`src/rtl/sprite_pixel_fetch.sv`:
```
// Sprite ROM read pipeline: raster position -> texel address -> palette RGB + hit, with per-frame opaque count.
// Optional horizontal mirroring is built only when SPRITE_FLIP_EN is defined.
module sprite_pixel_fetch #(
    parameter int SCALE_LOG2 = 1,
    parameter int SCREEN_W   = 640
) (
    input  logic        Clk,
    input  logic        Reset_n,
    input  logic        frame_start,
    input  logic        pix_valid_in,
    input  logic [9:0]  DrawX,
    input  logic [9:0]  DrawY,
    input  logic [9:0]  SpriteX,
    input  logic [9:0]  SpriteY,
    input  logic        flip_in,
    input  logic        visible_in,
    output logic [3:0]  rom_X,
    output logic [3:0]  rom_Y,
    input  logic [1:0]  rom_pal,
    output logic        pix_valid_out,
    output logic        hit,
    output logic [3:0]  red,
    output logic [3:0]  green,
    output logic [3:0]  blue,
    output logic [15:0] opaque_count
);

    localparam logic [9:0] SPAN  = 10'(16 << SCALE_LOG2);
    localparam logic [9:0] SCR_W = 10'(SCREEN_W);

    logic [9:0]  shx, shy;
    logic        shvis;
    logic [15:0] cnt;
    logic        v1, in1;
    logic [10:0] dx, dy;
    logic        inbox;
    logic [3:0]  col, row, col_f;
    logic [11:0] rgb_pal;

    // 11-bit difference keeps the sign, so sprites near the right/bottom edge never wrap
    assign dx = {1'b0, DrawX} - {1'b0, shx};
    assign dy = {1'b0, DrawY} - {1'b0, shy};
    assign inbox = shvis && (shx < SCR_W) && !dx[10] && !dy[10]
                   && (dx[9:0] < SPAN) && (dy[9:0] < SPAN);
    assign col = dx[SCALE_LOG2 +: 4];
    assign row = dy[SCALE_LOG2 +: 4];

`ifdef SPRITE_FLIP_EN
    logic shflip;
    assign col_f = shflip ? (4'd15 - col) : col;
`else
    logic unused_flip;
    assign unused_flip = flip_in;
    assign col_f = col;
`endif

    always_comb begin
        rgb_pal = 12'h000;
        case (rom_pal)
            2'b01:   rgb_pal = 12'hF00;
            2'b10:   rgb_pal = 12'h630;
            2'b11:   rgb_pal = 12'hFA5;
            default: rgb_pal = 12'h000;
        endcase
    end

    always_ff @(posedge Clk) begin
        if (!Reset_n) begin
            shx           <= '0;
            shy           <= '0;
            shvis         <= 1'b0;
`ifdef SPRITE_FLIP_EN
            shflip        <= 1'b0;
`endif
            cnt           <= '0;
            opaque_count  <= '0;
            v1            <= 1'b0;
            in1           <= 1'b0;
            rom_X         <= '0;
            rom_Y         <= '0;
            pix_valid_out <= 1'b0;
            hit           <= 1'b0;
            red           <= '0;
            green         <= '0;
            blue          <= '0;
        end else begin
            if (frame_start) begin
                shx          <= SpriteX;
                shy          <= SpriteY;
                shvis        <= visible_in;
`ifdef SPRITE_FLIP_EN
                shflip       <= flip_in;
`endif
                opaque_count <= cnt;
                // a hit landing on the handoff cycle belongs to the new frame
                cnt          <= hit ? 16'd1 : 16'd0;
            end else if (hit && cnt != 16'hFFFF) begin
                cnt <= cnt + 16'd1;
            end

            v1  <= pix_valid_in;
            in1 <= pix_valid_in && inbox;
            if (pix_valid_in && inbox) begin
                rom_X <= col_f;
                rom_Y <= row;
            end

            pix_valid_out <= v1;
            hit           <= v1 && in1 && (rom_pal != 2'b00);
            {red, green, blue} <= (v1 && in1) ? rgb_pal : 12'h000;
        end
    end

endmodule

```
`config.mk`:
```
export PLATFORM = ihp-sg13g2
export DESIGN_NAME = sprite_pixel_fetch
export DESIGN_NICKNAME = d
export VERILOG_FILES = /design/src/rtl/sprite_pixel_fetch.sv
export SDC_FILE = /design/constraint.sdc
export NUM_CORES = 1
export LEC_CHECK = 0
export ABC_AREA = 1
export BUFFER_PORTS_ARGS = -buffer_cell sg13g2_buf_2
export CAP_MARGIN = 20
export CORE_MARGIN = 17
export CORE_UTILIZATION = 61
export CTS_BUF_LIST = sg13g2_buf_2
export DETAILED_ROUTE_END_ITERATION = 8
export PLACE_DENSITY = 0.92
export SETUP_SLACK_MARGIN = 0.4
export SLEW_MARGIN = 10
export SYNTH_ARGS = -nofsm -noshare
export SYNTH_HDL_FRONTEND = slang
export SYNTH_SLANG_ARGS = --single-unit
```
`constraint.sdc`:
```
create_clock -name Clk -period 3.2 [get_ports Clk]
set_input_delay 0.8 -clock Clk [delete_from_list [all_inputs] [get_ports Clk]]
set_output_delay 0.8 -clock Clk [all_outputs]
set_load 0.01 [all_outputs]
```
`ihp-sg13g2_excerpts/config.mk`:
```
# Excerpt of ihp-sg13g2/config.mk
# A value set with ?= is a default, which the design's own settings replace.
export DONT_USE_CELLS += \
sg13g2_lgcp_1 \
sg13g2_sighold \
sg13g2_slgcp_1 \
sg13g2_dfrbp_2
export IO_PLACER_V ?= Metal2
export IO_PLACER_H ?= Metal3
export CORE_MARGIN ?= 17.5
export PLACE_DENSITY ?= 0.65
export MIN_ROUTING_LAYER    ?= Metal2
export MAX_ROUTING_LAYER    ?= Metal5
```
`ihp-sg13g2_excerpts/tech.lef`:
```
# Excerpt of ihp-sg13g2/lef/sg13g2_tech.lef
LAYER Metal1
  TYPE ROUTING ;
  DIRECTION HORIZONTAL ;
  PITCH 0.42 ;
  WIDTH 0.16 ;
END Metal1
LAYER Metal2
  TYPE ROUTING ;
  DIRECTION VERTICAL ;
  PITCH 0.48 ;
  WIDTH 0.20 ;
END Metal2
LAYER Metal3
  TYPE ROUTING ;
  DIRECTION HORIZONTAL ;
  PITCH 0.42 ;
  WIDTH 0.20 ;
END Metal3
LAYER Metal4
  TYPE ROUTING ;
  DIRECTION VERTICAL ;
  PITCH 0.48 ;
  WIDTH 0.20 ;
END Metal4
LAYER Metal5
  TYPE ROUTING ;
  DIRECTION HORIZONTAL ;
  PITCH 0.42 ;
  WIDTH 0.20 ;
END Metal5
# Excerpt of ihp-sg13g2/lef/sg13g2_stdcell.lef
SITE CoreSite
  CLASS CORE ;
  SIZE 0.48 BY 3.78 ;
END CoreSite
```
`ihp-sg13g2_excerpts/setRC.tcl`:
```
# Excerpt of ihp-sg13g2/setRC.tcl
# kohm/um and pF/um, for estimates until the routed wires are extracted.
set_layer_rc -layer Metal2 -resistance 2.53519E-03 -capacitance 1.69121E-04
set_layer_rc -layer Metal3 -resistance 1.54329E-03 -capacitance 1.82832E-04
set_layer_rc -layer Metal4 -resistance 6.31424E-04 -capacitance 1.66454E-04
set_layer_rc -layer Metal5 -resistance 6.84051E-04 -capacitance 8.57431E-05
set_wire_rc -signal -resistance 2.07259E-03 -capacitance 1.73072E-04
set_wire_rc -clock -resistance 2.48603E-03 -capacitance 1.44812E-04
```
`ihp-sg13g2_excerpts/cells.lib`:
```
/* Parts of the Liberty data used for synthesis and timing (excerpt, values as in the source).
   Cells: for some kinds of gate, the type with the most instances after synthesis (run 1). Some
   cells of the worst setup path after layout (run 1) are included. Some of that path's arcs have
   their delay table, with only the index points near the path's slews and loads. Of an arc's
   conditions, only those that set its delay on the path are kept. Other cells, attributes and
   tables are omitted. */
/* ihp-sg13g2/lib/sg13g2_stdcell_typ_1p20V_25C.lib */
library (sg13g2_stdcell_typ_1p20V_25C) {
  delay_model : table_lookup;
  capacitive_load_unit (1,pf);
  leakage_power_unit : "1pW";
  time_unit : "1ns";
  voltage_unit : "1V";
  input_threshold_pct_fall : 50;
  input_threshold_pct_rise : 50;
  nom_temperature : 25;
  nom_voltage : 1.2;
  output_threshold_pct_fall : 50;
  output_threshold_pct_rise : 50;
  slew_lower_threshold_pct_fall : 20;
  slew_lower_threshold_pct_rise : 20;
  slew_upper_threshold_pct_fall : 80;
  slew_upper_threshold_pct_rise : 80;
  operating_conditions (sg13g2_stdcell_typ_1p20V_25C) {
    process : 1;
    temperature : 25;
    voltage : 1.2;
  }
  lu_table_template (TIMING_DELAY_7x7ds1) {
    variable_1 : input_net_transition;
    variable_2 : total_output_net_capacitance;
  }
  cell (sg13g2_a21oi_1) {
    area : 9.072;
    cell_leakage_power : 114.477;
    pin (Y) {
      direction : "output";
      function : "!((A1*A2)+B1)";
    }
    pin (A1) {
      direction : "input";
      capacitance : 0.00301392;
    }
    pin (A2) {
      direction : "input";
      capacitance : 0.00304949;
    }
    pin (B1) {
      direction : "input";
      capacitance : 0.00287829;
    }
  }
  cell (sg13g2_buf_2) {
    area : 9.072;
    pin (X) {
      direction : "output";
      function : "A";
      timing () {
        related_pin : "A";
        timing_sense : positive_unate;
        timing_type : combinational;
        cell_fall (TIMING_DELAY_7x7ds1) {
          index_1 ("0.0186, 0.0966");
          index_2 ("0.001, 0.0468");
          values ( \
            "0.0610477, 0.122568", \
            "0.0973287, 0.160149" \
          );
        }
      }
    }
    pin (A) {
      direction : "input";
      capacitance : 0.00261926;
    }
  }
  cell (sg13g2_dfrbpq_1) {
    area : 48.9888;
    cell_leakage_power : 510.516;
    pin (Q) {
      direction : "output";
      function : "IQ";
    }
    pin (CLK) {
      direction : "input";
      capacitance : 0.00276968;
    }
    pin (D) {
      direction : "input";
      capacitance : 0.00141962;
    }
    pin (RESET_B) {
      direction : "input";
      capacitance : 0.00508666;
    }
    ff (IQ,IQN) {
      clear : "RESET_B'";
      clocked_on : "CLK";
      next_state : "D";
    }
  }
  cell (sg13g2_inv_1) {
    area : 5.4432;
    cell_leakage_power : 63.0032;
    pin (Y) {
      direction : "output";
      function : "!(A)";
    }
    pin (A) {
      direction : "input";
      capacitance : 0.00286745;
    }
  }
  cell (sg13g2_inv_2) {
    area : 7.2576;
    pin (Y) {
      direction : "output";
      function : "!(A)";
      timing () {
        related_pin : "A";
        timing_sense : negative_unate;
        timing_type : combinational;
        cell_rise (TIMING_DELAY_7x7ds1) {
          index_1 ("0.0186, 0.0966");
          index_2 ("0.001, 0.0468, 0.078");
          values ( \
            "0.0178818, 0.0843021, 0.127549", \
            "0.0336635, 0.126716, 0.171697" \
          );
        }
      }
    }
    pin (A) {
      direction : "input";
      capacitance : 0.00567488;
    }
  }
  cell (sg13g2_nand2_1) {
    area : 7.2576;
    cell_leakage_power : 81.2456;
    pin (Y) {
      direction : "output";
      function : "!(A*B)";
    }
    pin (A) {
      direction : "input";
      capacitance : 0.00288593;
    }
    pin (B) {
      direction : "input";
      capacitance : 0.00297812;
    }
  }
  cell (sg13g2_nand3_1) {
    area : 9.072;
    pin (Y) {
      direction : "output";
      function : "!(A*B*C)";
      timing () {
        related_pin : "A";
        timing_sense : negative_unate;
        timing_type : combinational;
        cell_fall (TIMING_DELAY_7x7ds1) {
          index_1 ("0.0186, 0.0966");
          index_2 ("0.039, 0.0648, 0.108");
          values ( \
            "0.273306, 0.426913, 0.684112", \
            "0.310674, 0.464647, 0.722055" \
          );
        }
      }
    }
    pin (A) {
      direction : "input";
      capacitance : 0.00287977;
    }
    pin (B) {
      direction : "input";
      capacitance : 0.00300949;
    }
    pin (C) {
      direction : "input";
      capacitance : 0.00297917;
    }
  }
  cell (sg13g2_nor2_2) {
    area : 10.8864;
    pin (Y) {
      direction : "output";
      function : "!(A+B)";
      timing () {
        related_pin : "A";
        timing_sense : negative_unate;
        timing_type : combinational;
        cell_rise (TIMING_DELAY_7x7ds1) {
          index_1 ("0.0186, 0.0966, 0.174");
          index_2 ("0.001, 0.0234");
          values ( \
            "0.0393946, 0.106203", \
            "0.0627281, 0.136898", \
            "0.0745904, 0.16073" \
          );
        }
      }
    }
    pin (A) {
      direction : "input";
      capacitance : 0.00580332;
    }
    pin (B) {
      direction : "input";
      capacitance : 0.00560432;
    }
  }
  cell (sg13g2_xnor2_1) {
    area : 14.5152;
    pin (Y) {
      direction : "output";
      function : "!(A^B)";
      timing () {
        related_pin : "B";
        timing_sense : positive_unate;
        timing_type : combinational;
        when : "A";
        cell_rise (TIMING_DELAY_7x7ds1) {
          index_1 ("0.0186, 0.0966");
          index_2 ("0.001, 0.0234");
          values ( \
            "0.0680719, 0.134896", \
            "0.100331, 0.168662" \
          );
        }
      }
    }
    pin (A) {
      direction : "input";
      capacitance : 0.00562179;
    }
    pin (B) {
      direction : "input";
      capacitance : 0.00508831;
    }
  }
}
```
== After elaboration in Yosys (flattened, before gate mapping) ==
Cells that the tools add are included.
W data, S select, Z words.
Cells by class
  $add $sub $neg: 3
  equality and inequality tests: 4
  reductions and logical operators: 14
  magnitude comparators: 3
  muxes and demuxes: 4
Operator list (number)
  $pmux W12 S3: 1
  $mux W16: 2
  $sub A10 B10 Y11: 2
  $lt A10 B6 Y1 const B: 2
  $add A16 B1 Y16 const B: 1
  $ne A16 B16 Y1 const B: 1
  $lt A10 B10 Y1 const B: 1
  $logic_and A1 B1 Y1: 9
  $eq A2 B2 Y1 const B: 2
  $reduce_bool A2 Y1: 2
  $eq A2 B1 Y1 const B: 1
  $logic_not A1 Y1: 2
  $reduce_and A2 Y1: 1
  $mux W1: 1
Word-level totals
  register bits: 77

== Longest topological paths before layout ==
Gate-level depths: netlist (run 1).
  word-level depth: 7
  mapped depth: 22

== Worst setup path before layout (run 1) ==
No wires, ideal clock.
  path type: input -> register
  start: in DrawX[0]
  end: reg rom_X[1]
  slack: 1.201 ns
  library setup time: 0.120 ns
  path buffers: 2
  arrival: 1.879 ns
  stages on the path: 18
  cells stage by stage: inv_1 -> nand2_2 -> a21oi_2 -> o21ai_1 -> nand2_1 -> nand2_2 -> nand3_1 -> nand2_1 -> nand3_1 -> nand2_2 -> nand3_1 -> nand2_1 -> buf_8 -> nand3_1 -> buf_4 -> nand2_2 -> nand2_1 -> nor2b_1
Between the ends
  longest elaborated chain between the ends: 7
  elaborated cells between the ends (all ways): 8
  classes of those cells: add/sub: 1; order compare: 1; reduce/logical: 6
RTL lines
  start, declared: line 11  | input logic [9:0] DrawX,
  $sub A10 B10 Y11 *: line 41  | assign dx = {1'b0, DrawX} - {1'b0, shx};
  branches (longest 6 deep; another with $lt A10 B6 Y1)
  end signal, assigned: line 104  | rom_X <= col_f;
  end, declared: line 17  | output logic [3:0] rom_X,
Every way passes the cells marked *.
A chain may end at the register's enable or synchronous reset.

== Worst setup path after layout (run 1) ==
  start: in DrawY[3]
  end: reg rom_Y[3]
Between the ends
  longest elaborated chain between the ends: 6
  elaborated cells between the ends (all ways): 7
  classes of those cells: add/sub: 1; order compare: 1; reduce/logical: 5
RTL lines
  start, declared: line 12  | input logic [9:0] DrawY,
  $sub A10 B10 Y11 *: line 42  | assign dy = {1'b0, DrawY} - {1'b0, shy};
  branches (longest 5 deep; another with $lt A10 B6 Y1)
  end signal, assigned: line 105  | rom_Y <= row;
  end, declared: line 18  | output logic [3:0] rom_Y,
Marks and branches as above.

== Use of the excerpt's cells after synthesis (run 1) ==
Cells by type
  dfrbpq_1: number 70, total area 3429.2 µm²
  inv_1: number 70, total area 381.0 µm²
  nand2_1: number 53, total area 384.7 µm²
  a21oi_1: number 48, total area 435.5 µm²
  xnor2_1: number 18, total area 261.3 µm²
  nand3_1: number 14, total area 127.0 µm²
  nor2_2: number 8, total area 87.1 µm²
  inv_2: number 5, total area 36.3 µm²
  other types (23): number 206, total area 1961.1 µm²
  total: number 492, total area 7103.1 µm²

== Worst setup path after layout (run 1), arc by arc ==
With extracted wires. A load is pins plus wire; the timer also models wire resistance, so a delay can differ from the table's value at that load.
Launch
  path type: input -> register
  arrival at the input port: 0.8000 ns
Arc by arc
  buf_2: timing arc A -> X, edge in and out fall -> fall, wire delay to the input 0.0001 ns, input transition 0.0001 ns, output load 0.0064 pF, cell delay 0.0596 ns
  inv_2: timing arc A -> Y, edge in and out fall -> rise, wire delay to the input 0.0000 ns, input transition 0.0224 ns, output load 0.0086 pF, cell delay 0.0298 ns
  nor2_1: timing arc B -> Y, edge in and out rise -> fall, wire delay to the input 0.0001 ns, input transition 0.0247 ns, output load 0.0105 pF, cell delay 0.0463 ns
  inv_2: timing arc A -> Y, edge in and out fall -> rise, wire delay to the input 0.0001 ns, input transition 0.0512 ns, output load 0.0130 pF, cell delay 0.0446 ns
  nand2_1: timing arc A -> Y, edge in and out rise -> fall, wire delay to the input 0.0002 ns, input transition 0.0380 ns, output load 0.0119 pF, cell delay 0.0838 ns
  nor2_1: timing arc A -> Y, edge in and out fall -> rise, wire delay to the input 0.0001 ns, input transition 0.0812 ns, output load 0.0092 pF, cell delay 0.1112 ns
  nand2_2: timing arc B -> Y, edge in and out rise -> fall, wire delay to the input 0.0001 ns, input transition 0.0977 ns, output load 0.0066 pF, cell delay 0.0713 ns
  nand2_2: timing arc A -> Y, edge in and out fall -> rise, wire delay to the input 0.0001 ns, input transition 0.0390 ns, output load 0.0130 pF, cell delay 0.0443 ns
  xnor2_1: timing arc B -> Y, edge in and out rise -> rise, wire delay to the input 0.0000 ns, input transition 0.0464 ns, output load 0.0034 pF, cell delay 0.0869 ns
  nand2_1: timing arc A -> Y, edge in and out rise -> fall, wire delay to the input 0.0000 ns, input transition 0.0705 ns, output load 0.0098 pF, cell delay 0.0868 ns
  nor2_1: timing arc A -> Y, edge in and out fall -> rise, wire delay to the input 0.0002 ns, input transition 0.0741 ns, output load 0.0036 pF, cell delay 0.0743 ns
  nand2_1: timing arc B -> Y, edge in and out rise -> fall, wire delay to the input 0.0000 ns, input transition 0.0529 ns, output load 0.0065 pF, cell delay 0.0700 ns
  nor2_2: timing arc A -> Y, edge in and out fall -> rise, wire delay to the input 0.0000 ns, input transition 0.0513 ns, output load 0.0152 pF, cell delay 0.0935 ns
  nand2_2: timing arc A -> Y, edge in and out rise -> fall, wire delay to the input 0.0001 ns, input transition 0.0810 ns, output load 0.0091 pF, cell delay 0.0652 ns
  nor2_2: timing arc B -> Y, edge in and out fall -> rise, wire delay to the input 0.0001 ns, input transition 0.0483 ns, output load 0.0040 pF, cell delay 0.0488 ns
  nand3_1: timing arc A -> Y, edge in and out rise -> fall, wire delay to the input 0.0000 ns, input transition 0.0396 ns, output load 0.0540 pF, cell delay 0.3719 ns
  nand2_2: timing arc A -> Y, edge in and out fall -> rise, wire delay to the input 0.0012 ns, input transition 0.4539 ns, output load 0.0086 pF, cell delay 0.0933 ns
  nand2_2: timing arc A -> Y, edge in and out rise -> fall, wire delay to the input 0.0001 ns, input transition 0.0891 ns, output load 0.0043 pF, cell delay 0.0553 ns
  nor2b_1: timing arc A -> Y, edge in and out fall -> rise, wire delay to the input 0.0000 ns, input transition 0.0440 ns, output load 0.0031 pF, cell delay 0.0554 ns
At the end point
  arrival: 2.3948 ns
  data required time: 3.4016 ns
  slack: 1.0068 ns

==> results of run 1 <==
-- layout by cell type (no fill, tap or decap) --
master    count
nor3_2        1
nor2b_1       9
xor2_1        2
o21ai_1      41
nand4_1      10
nand3_1      14
and2_1        1
inv_2         5
nand2b_1     15
nor3_1       21
a22oi_1       7
nor2_1       34
nor4_2        1
nand2_2      31
buf_1        23
a21oi_2       2
inv_1        80
a221oi_1      1
nor2_2        8
nor2b_2       2
xnor2_1      18
nand2_1      53
tielo         3
inv_4         1
or4_1         1
nand3b_1      1
dfrbpq_1     70
buf_2        98
tiehi        70
a21oi_1      48
-- power groups by stage --
stage               clock network [mW]  registers (mW)  logic (mW)
floorplan                            0            1.24       0.134
global placement                     0            1.24       0.180
detailed placement                   0            1.24       0.188
CTS                              0.320            1.22       0.190
global route                     0.359            1.21       0.215
finish                           0.311            1.22       0.192
-- area by class of cell --
class / count / area (um^2) / area share, %
repair buffers: 104 / 902 / 10.6
flip-flops and latches: 70 / 3430 / 40.3
clock buffers: 17 / 154 / 1.81
multi-input cells: 321 / 3020 / 35.4
tie cells: 73 / 530 / 6.22
clock inverters: 10 / 54.4 / 0.639
inverters: 76 / 428 / 5.03
-- logic make-up after synthesis --
group	Yosys count	synth area share (%)
simple gates	202	25.3
compound gates	99	13.0
buf+inv	99	9.04
flops	70	48.3
xor+xnor	20	4.09
other cells	2	0.204
-- worst reg2reg max path: stages, from the launching register on --
cell and delay, ns:
dfrbpq_1 0.21, xnor2_1 0.16, inv_2 0.07, nor2_2 0.07
nor2b_2 0.05, nand2_2 0.04, nand3_1 0.11, nand2_2 0.05
nand3_1 0.09, nand2_1 0.07, nand2_2 0.06, nor2_2 0.08
nand2_2 0.07, nor2_2 0.05, nand3_1 0.37, nand2_2 0.09
nand2_2 0.06, nor2b_1 0.06
-- registers in the layout (all words and copies together), names as in the netlist, 2 cells and up --
signal,count
shy,10
rom_Y,4
red,2
rom_X,4
green,2
cnt,16
opaque_count,16
shx,10
-- how the worst min path moves through the flow --
| stage | start | slack (ns) | to | cells after the start |
|---|---|---|---|---|
| after global placement | v1$_SDFF_PN0_ | 0.26 | pix_valid_out$_SDFF_PN0_ | 2 |
| after floorplan | v1$_SDFF_PN0_ | 0.25 | pix_valid_out$_SDFF_PN0_ | 2 |
| final | v1$_SDFF_PN0_ | 0.28 | pix_valid_out$_SDFF_PN0_ | 2 |
| after global routing | v1$_SDFF_PN0_ | 0.30 | pix_valid_out$_SDFF_PN0_ | 2 |
| after CTS | v1$_SDFF_PN0_ | 0.28 | pix_valid_out$_SDFF_PN0_ | 2 |
| after detailed placement | v1$_SDFF_PN0_ | 0.26 | pix_valid_out$_SDFF_PN0_ | 2 |
-- stage by stage --
stage / instances / area, um^2 / util (%)
6_report: 671 / 8510 / 74.8
5_1_grt: 671 / 8510 / 74.8
4_1_cts: 671 / 8510 / 74.8
3_5_place_dp: 644 / 8310 / 73.0
3_3_place_gp: 644 / 8310 / 73.0
2_1_floorplan: 563 / 7620 / -
-- layer usage --
metal | track usage (%) | share of wire [%] | up-vias
Metal5 | 0 | 0.083 | -
Metal2 | 27.5 | 60 | 1524
Metal4 | 0.0463 | 5.1 | 4
Metal3 | 11.0 | 34 | 142
Metal1 | - | - | 1906
==> impl_metrics.toml, run 1 <==
[global_routing]
grt_pass1_wl_mm = 20.7
grt_max_degree = 17
globalRouteTotalUtil_pct = 9.13
antenna_found_initial = 0
grt_pass1_vias = 3339
overflow = 0

[cts]
clk_path_buf_depth = 2
htreeDepth = 4
cts_resized = 0
tritoncts = "built"
clk_latency_ns = 0.34
numCtsBuffers = 17
clkTransAtPathRegs_ns = 0.06
cts_sinks = 70
ctsHoldBuffers = 0
cts_setup_buffers = 0
clockRootBuffer = "buf_2"

[critical_path]
crit_family = "simple AND/OR/NAND/NOR gates"
endpoint = "rom_Y[3]$_SDFFE_PN0P_"
arrival_ns = 2.39
path_class = "in -> reg"
reg2reg_from = "shy[2]$_SDFFE_PN0P_"
startpoint = "DrawY[3]"
rrSetupSlack_ns = 1.33
max_stage_delay_ns = 0.37
reg2reg_to = "rom_Y[3]$_SDFFE_PN0P_"
endpoint_kind = "register"
crit_buf_inv = 3
crit_chain = "buf_2 > inv_2 > nor2_1 > inv_2 > nand2_1 > nor2_1 > nand2_2 > nand2_2 > xnor2_1 > nand2_1 > nor2_1 > nand2_1 > nor2_2 > nand2_2 > nor2_2 > nand3_1 > nand2_2 > nand2_2 > nor2b_1"
rr_worst_depth = 17
path_max_fanout = 8
crit_required_ns = 3.40
worst_path_max_delay_cell = "nand3_1"
critPathMostFrequentCell = "nand2_2"
startpoint_type = "input port"
crit_cells = 19

[pwr]
internal_power_mw = 1.39
total_power_mw = 1.72
p_leak_nw = 225
p_switching_uw = 327
power_frac_seq_pct = 70.7
cellPowerDensity_mw_per_mm2 = 202
p_comb_share_pct = 11.2
p_clk_share_pct = 18.1
ir_drop_mv = 1.93
p_sw_share_pct = 19.0

[synth]
syn_avg_cell_area_um2 = 14.4
synth_top_area_share_pct = 48.3
syn_inst = 492
yosys.cell_types.count = 31
yosysWarnings = 1
yosysTopAreaCell = "dfrbpq_1"
netlist_area_mm2 = 0.00710
yosysSeqAreaShare_pct = 48.3
ys_ff_latch = 70
synth_commonest_cells = "70 x dfrbpq_1, 70 x inv_1, 53 x nand2_1, 48 x a21oi_1, 41 x o21ai_1"
synth.area.top_cells = "dfrbpq_1 48%, a21oi_1 6.1%, nand2_1 5.4%"
synth_top_flop_cell = "dfrbpq_1"

[timing]
hold_viol = 0
postLayoutSetupSlackWorst_ns = 1.01
rsz0062_at_grt = "no"
worst_pin_slew_ns = 0.454
tns_ns = 0
holdWs_ns = 0.283
drv_fanout = 1
max_clock_freq_mhz = 456
layout_min_cycle_time_ns = 2.19
fin_crit_sh_pct = 68.5
drv_slew = 0
setup_viol = 0
relSlewSlack_pct = 81.9
fin_skew_ns = 0.0228

[die]
die_h_um = 142
dieArea_mm2 = 0.0201
die_width_um = 142
nWellTaps = 0
top_level_ports = 86
rows = 28
start_util_pct = 62.4
coreArea_mm2 = 0.0114

[final_layout]
areaGrowthSynthToFinish_pct = 19.9
nFillCells = 523
layout-drive-gt1-share_pct = 22.2
layout.nets = 711
num_antenna_cells = 0

[flow_run]
drv_cap = 0

[placement]
preCtsSetupSlack_ns = 0.674
gp_congestion = 0.492
port_buffers = 81
detailed_place_hpwl_mm = 10.9

[routing]
ant_nets = 0
metal3_length_mm = 4.55
drt_iter0_drc = 396
routed_via_density = 5.33
routed-wl-metal4_um = 678
wl_per_cell_um = 19.7
routed_wl_mm = 13.2
drc = 0
drt_pass1_iterations = 5
metal2Wirelength_mm = 7.96
vias = 3576

[status]
failed_checks = "max-fanout violations"
status = "complete, but fails checks"

[hold_path]
hp-class = "reg -> reg"
No activity file was read; power rests on OpenSTA's default activity.
==> inputs of run 2 (changes only) <==
Settings changed: CORE_UTILIZATION 61 to 51, PLACE_DENSITY 0.92 to 0.82.
Clock period 3.2 ns to 2 ns, I/O delays scaled along.
==> run 2 against run 1 <==
- global-route usage decreased by 0.052 points
- flip-flop and latch count unchanged
- sequential share of layout area decreased by 2.8 points
- clock skew decreased by 0.010 ns
- the run still ends with max-fanout violations unresolved
- largest power group unchanged
- largest cell class unchanged
- routed wire length increased by 17%
==> impl_metrics.toml, run 2 (synthesized netlist as in run 1, its figures left out) <==
[status]
status = "complete, but fails checks"
failed_checks = "max-fanout violations"

[critical_path]
critPathMostFrequentCell = "nand2_2"
worst_path_max_delay_cell = "nand3_1"
crit_required_ns = 2.24
endpoint_kind = "register"
crit_chain = "buf_8 > inv_4 > nor2_2 > inv_2 > o21ai_1 > nand2_2 > nand2_2 > nand2_2 > nand2_2 > nand2_2 > nand2_2 > nand3_1 > nand2_1 > nand2_2 > nor2_2 > nand2_2 > nor2_2 > buf_8 > nand4_1 > nor2b_2"
max_stage_delay_ns = 0.12
crit_family = "simple AND/OR/NAND/NOR gates"
startpoint_type = "input port"
path_max_fanout = 4
arrival_ns = 2.06
path_class = "in -> reg"
crit_buf_inv = 4

[die]
nWellTaps = 0
die_width_um = 152
die_h_um = 152
top_level_ports = 86
dieArea_mm2 = 0.0231
coreArea_mm2 = 0.0133
rows = 30
start_util_pct = 53.3

[routing]
metal3_length_mm = 5.36
drc = 0
routed-wl-metal4_mm = 1.32
vias = 3871
routed_wl_mm = 15.5
routed_via_density = 5.22
drt_pass1_iterations = 4
ant_nets = 0
wl_per_cell_um = 20.9
drt_iter0_drc = 286
metal2Wirelength_mm = 8.78

[cts]
tritoncts = "built"
clk_latency_ns = 0.34
htreeDepth = 4
clkTransAtPathRegs_ns = 0.07
clk_path_buf_depth = 2
cts_sinks = 70
clockRootBuffer = "buf_2"
numCtsBuffers = 17

[final_layout]
layout-drive-gt1-share_pct = 24.3
final_util_pct = 68.9
mostFrequentLayoutCell = "buf_2"
layout.nets = 781
nFillCells = 648
areaGrowthSynthToFinish_pct = 29.3
num_antenna_cells = 0
top_regs = "cnt x16, opaque_count x16"
mostFrequentLayoutCells = "103 x buf_2, 83 x buf_1, 76 x inv_1, 70 x tiehi, 65 x dfrbpq_1"

[pwr]
cellPowerDensity_mw_per_mm2 = 311
p_leak_nw = 313
ir_drop_mv = 6.48
total_power_mw = 2.86

[placement]
detailed_place_hpwl_mm = 10.7
gp_congestion = 0.505
port_buffers = 81

[global_routing]
globalRouteTotalUtil_pct = 9.08
grt_max_degree = 17
antenna_found_initial = 0
grt_pass1_wl_mm = 24.0
overflow = 0
grt_pass1_vias = 3765

[timing]
worst_pin_slew_ns = 0.223
rsz0062_at_grt = "yes"
holdWs_ns = 0.288
layout_min_cycle_time_ns = 1.82
drv_slew = 0
fin_skew_ns = 0.0124
max_clock_freq_mhz = 549
fin_crit_sh_pct = 91.1
drv_fanout = 1
setup_viol = 0
relSlewSlack_pct = 91.1
hold_viol = 0

[hold_path]
hp-class = "in -> reg"

[flow_run]
drv_cap = 0
## run 2: changes by cell type in the layout (fill, tap and decap cells not counted), sizes merged
cell	change
buf	+70
## run 2: path summary, 6_finish.rpt
kind                  startpoint                  endpoint  slack [ns]  depth (start not counted)
max reg2reg  shy[1]$_SDFFE_PN0P_     rom_Y[2]$_SDFFE_PN0P_        0.19                         18
min reg2reg        v1$_SDFF_PN0_  pix_valid_out$_SDFF_PN0_        0.29                          2
max                     DrawY[1]     rom_Y[2]$_SDFFE_PN0P_        0.18                         20
min                   rom_pal[0]       green[0]$_SDFF_PN0_        0.29                          2
## run 2: repair_timing
action,in CTS,in global routing
gates resized for setup,11,22
endpoints found under the setup margin,9,12
hold buffers,0,0
setup buffers,61,7
pin swaps,6,12
## run 2: worst register-to-register path: stages, from the launching register on
cell	delay, ns
dfrbpq_2	0.22
nor2_2	0.12
inv_2	0.05
o21ai_1	0.07
nand2_2	0.10
nand2_2	0.05
nand2_2	0.06
nand2_2	0.06
nand2_2	0.06
nand2_2	0.05
nand3_1	0.12
nand2_1	0.08
nand2_2	0.06
nor2_2	0.09
nand2_2	0.06
nor2_2	0.11
buf_8	0.11
nand4_1	0.12
nor2b_2	0.12
## run 2: routing by layer
layer	vias up	global-route usage (%)	part of all wire (%)
Metal5	-	0	0
Metal3	180	11.5	35
Metal4	2	1.12	8.5
Metal2	1650	25.6	57
Metal1	2039	-	-
## run 2: stage by stage
step | setup TNS [ns] | cells | cell area [um^2] | setup WS (ns)
after global routing | 0 | 741 | 9180 | 0.110
after CTS | 0 | 734 | 9060 | 0.399
after floorplan | 0 | 563 | 7620 | 0.307
final | 0 | 741 | 9180 | 0.178
after global placement | 0 | 646 | 8330 | 0.0342
after detailed placement | -0.113 | 646 | 8330 | -0.0521
## run 2: cell type report
cell class	instances	area (um^2)	area share, %
Timing Repair Buffer	174	1500	16.3
Multi-Input combinational cell	321	3070	33.4
Clock buffer	17	154	1.68
Inverter	76	439	4.78
Sequential cell	70	3440	37.4
Tie cell	73	530	5.77
Clock inverter	10	54.4	0.593
## run 2: where the power goes
group | switching, mW | internal, mW
registers | 0.0187 | 1.93
clock network | 0.340 | 0.180
logic | 0.227 | 0.164
==> inputs of run 3 (changes only) <==
Settings changed: ABC_AREA 1 to unset, CORE_UTILIZATION 51 to 52.
==> run 3 against run 2 <==
- the run still ends with max-fanout violations unresolved
- area after synthesis up 9.5%
- via count up 5.1%
- critical path depth down 8
- first-iteration DRC count down 17%
- combinational power down 19%
- clock-buffer cell count unchanged
- sequential share of layout area down 1.6 points
- clock skew down 0.00084 ns
- die area up 5.7%
- clock power about the same
- sequential power about the same
- critical path type unchanged
- critical endpoint is now rom_X[3]$_SDFFE_PN0P_
- largest power group unchanged
==> impl_metrics.toml, run 3 <==
[status]
status = "complete, but fails checks"
failed_checks = "max-fanout violations"

[final_layout]
layout-drive-gt1-share_pct = 17.0
layout.nets = 787
mostFrequentLayoutCell = "buf_2"
mostFrequentLayoutCells = "98 x buf_2, 72 x buf_1, 70 x tiehi, 67 x nand2b_1, 61 x nand2_1"
num_antenna_cells = 0
stdcell_count = 747
top_regs = "cnt x16, opaque_count x16"
final_util_pct = 67.2
areaGrowthSynthToFinish_pct = 23.5

[die]
coreArea_mm2 = 0.0143
dieArea_mm2 = 0.0244
die_h_um = 156
top_level_ports = 86
nWellTaps = 0
die_width_um = 156
start_util_pct = 54.4
rows = 31

[placement]
port_buffers = 81
place_inst = 676
gp_congestion = 0.519
preCtsSetupSlack_ns = -0.0707
detailed_place_hpwl_mm = 11.8

[timing]
drv_slew = 0
drv_fanout = 1
fin_crit_sh_pct = 86.1
max_clock_freq_mhz = 581
rsz0062_at_grt = "yes"
relSlewSlack_pct = 87.4
hold_viol = 0
postLayoutSetupSlackWorst_ns = 0.278
layout_min_cycle_time_ns = 1.72
tns_ns = 0
setup_viol = 0
fin_skew_ns = 0.0115
worst_pin_slew_ns = 0.317

[pwr]
cellPowerDensity_mw_per_mm2 = 287
power_frac_seq_pct = 69.7
p_switching_uw = 526
p_leak_nw = 339
p_comb_share_pct = 11.5
internal_power_mw = 2.23
ir_drop_mv = 4.22
total_power_mw = 2.76
p_clk_share_pct = 18.8
p_sw_share_pct = 19.0

[synth]
netlist_area_mm2 = 0.00778
synth_top_flop_cell = "dfrbpq_1"
synth_top_area_share_pct = 44.1
yosysTopAreaCell = "dfrbpq_1"
synth_commonest_cells = "70 x dfrbpq_1, 68 x nand2b_1, 61 x nand2_1, 57 x a21oi_1, 42 x nor2_1"
yosysSeqAreaShare_pct = 44.1
syn_avg_cell_area_um2 = 14.7
yosys.cell_types.count = 33
yosysWarnings = 1
syn_inst = 528
ys_ff_latch = 70
synth_most_common_cell = "dfrbpq_1"
synth.area.top_cells = "dfrbpq_1 44%, nand2b_1 7.9%, a21oi_1 6.6%"

[global_routing]
overflow = 0
use_metal2_pct = 22.8
grt_busiest_layer = "Metal2"
grt_pass1_vias = 4094
grt_util_metal4_pct = 0.149
globalRouteTotalUtil_pct = 8.60
antenna_found_initial = 0
grt_max_degree = 17
use_metal3_pct = 12.6
grt_pass1_wl_mm = 24.3

[routing]
vias = 4067
ant_nets = 0
wl_per_cell_um = 21.0
drt_iter0_drc = 236
drc = 0
routed_via_density = 5.44
drt_pass1_iterations = 4
routed_wl_mm = 15.7

[hold_path]
hp-class = "reg -> reg"

[critical_path]
crit_required_ns = 2.21
path_class = "in -> reg"
arrival_ns = 1.93
endpoint_kind = "register"
startpoint_type = "input port"
path_max_fanout = 8

[cts]
clk_latency_ns = 0.33
numCtsBuffers = 17
htreeDepth = 4
ctsHoldBuffers = 0
clkTransAtPathRegs_ns = 0.07
clockRootBuffer = "buf_2"
cts_sinks = 70
tritoncts = "built"
clk_path_buf_depth = 2

[flow_run]
drv_cap = 0
[run 3: cell count changes in the layout (fill, tap and decap cells not counted), moves of 10 or more]
cell      change
o21ai_1      -27
inv_1        -49
nand2_1      +15
nor2b_1      +11
nor3_1       -10
and2_1       +16
nor2_2       -10
nor2_1       +10
buf_1        -11
mux2_1       +13
nand2_2      -38
nand2b_1     +53
[run 3: worst paths after layout]
kind | from | to | slack, ns | depth (start not counted)
worst min register to register | v1$_SDFF_PN0_ | pix_valid_out$_SDFF_PN0_ | 0.28 | 1
worst max register to register | shy[7]$_SDFFE_PN0P_ | rom_X[3]$_SDFFE_PN0P_ | 0.31 | 9
worst max-delay path | DrawX[1] | rom_X[3]$_SDFFE_PN0P_ | 0.28 | 12
worst min-delay path | v1$_SDFF_PN0_ | pix_valid_out$_SDFF_PN0_ | 0.28 | 1
[run 3: final cells by class]
class	instances	area [um^2]
Clock inverter	10	54.4
Multi-Input combinational cell	405	4040
Tie cell	73	530
Clock buffer	17	154
Sequential cell	70	3450
Inverter	17	92.5
Timing Repair Buffer	155	1290
Fill cell	718	4680
[run 3: cells by family (layout without fill, tap and decap cells)]
family                 after synthesis  after routing  share of synthesized area (%)
AND/OR/NAND/NOR                    273            273                           31.0
AO/OA/AOI/OAI                       92             92                           11.9
flip-flops                          70             70                           44.1
buffers and inverters               51            199                           4.83
XOR/XNOR                            27             27                           5.04
multiplexers                        13             13                           3.03
other                                2             73                          0.187
[run 3: critical path, stage by stage]
cell and delay [ns]:
buf_2 0.07, nand2b_1 0.10, a221oi_1 0.16, buf_2 0.13
inv_1 0.05, buf_1 0.07, a221oi_1 0.18, nor3_2 0.08
nor4_2 0.14, nand4_1 0.15, buf_4 0.16, mux2_1 0.14
[run 3: metal layers]
| metal | wire length [um] | vias to the layer above |
|---|---|---|
| Metal3 | 6330 | 131 |
| Metal4 | 648 | 2 |
| Metal2 | 8680 | 1764 |
| Metal5 | 8 | - |
| Metal1 | - | 2170 |
[run 3: what timing repair did]
action / 4_1_cts / 5_1_grt
setup buffers: 28 / 16
gates resized for setup: 13 / 10
endpoints found under the setup margin: 9 / 10
hold endpoints to repair: 0 / 0
pin swaps: 17 / 15
[run 3: power by group through the flow]
stage / registers [mW] / logic [mW] / clock network, mW
final: 1.92 / 0.317 / 0.519
after global routing: 1.92 / 0.349 / 0.598
after CTS: 1.92 / 0.294 / 0.537
after detailed placement: 1.96 / 0.276 / 0
after global placement: 1.95 / 0.267 / 0
after floorplan: 1.95 / 0.205 / 0
[run 3: metrics by stage]
step | instance area (um^2) | hold WS (ns)
finish | 9610 | 0.278
global route | 9610 | 0.239
CTS | 9430 | 0.281
floorplan | 8300 | 0.254
detailed placement | 8980 | 0.266
global placement | 8980 | 0.261
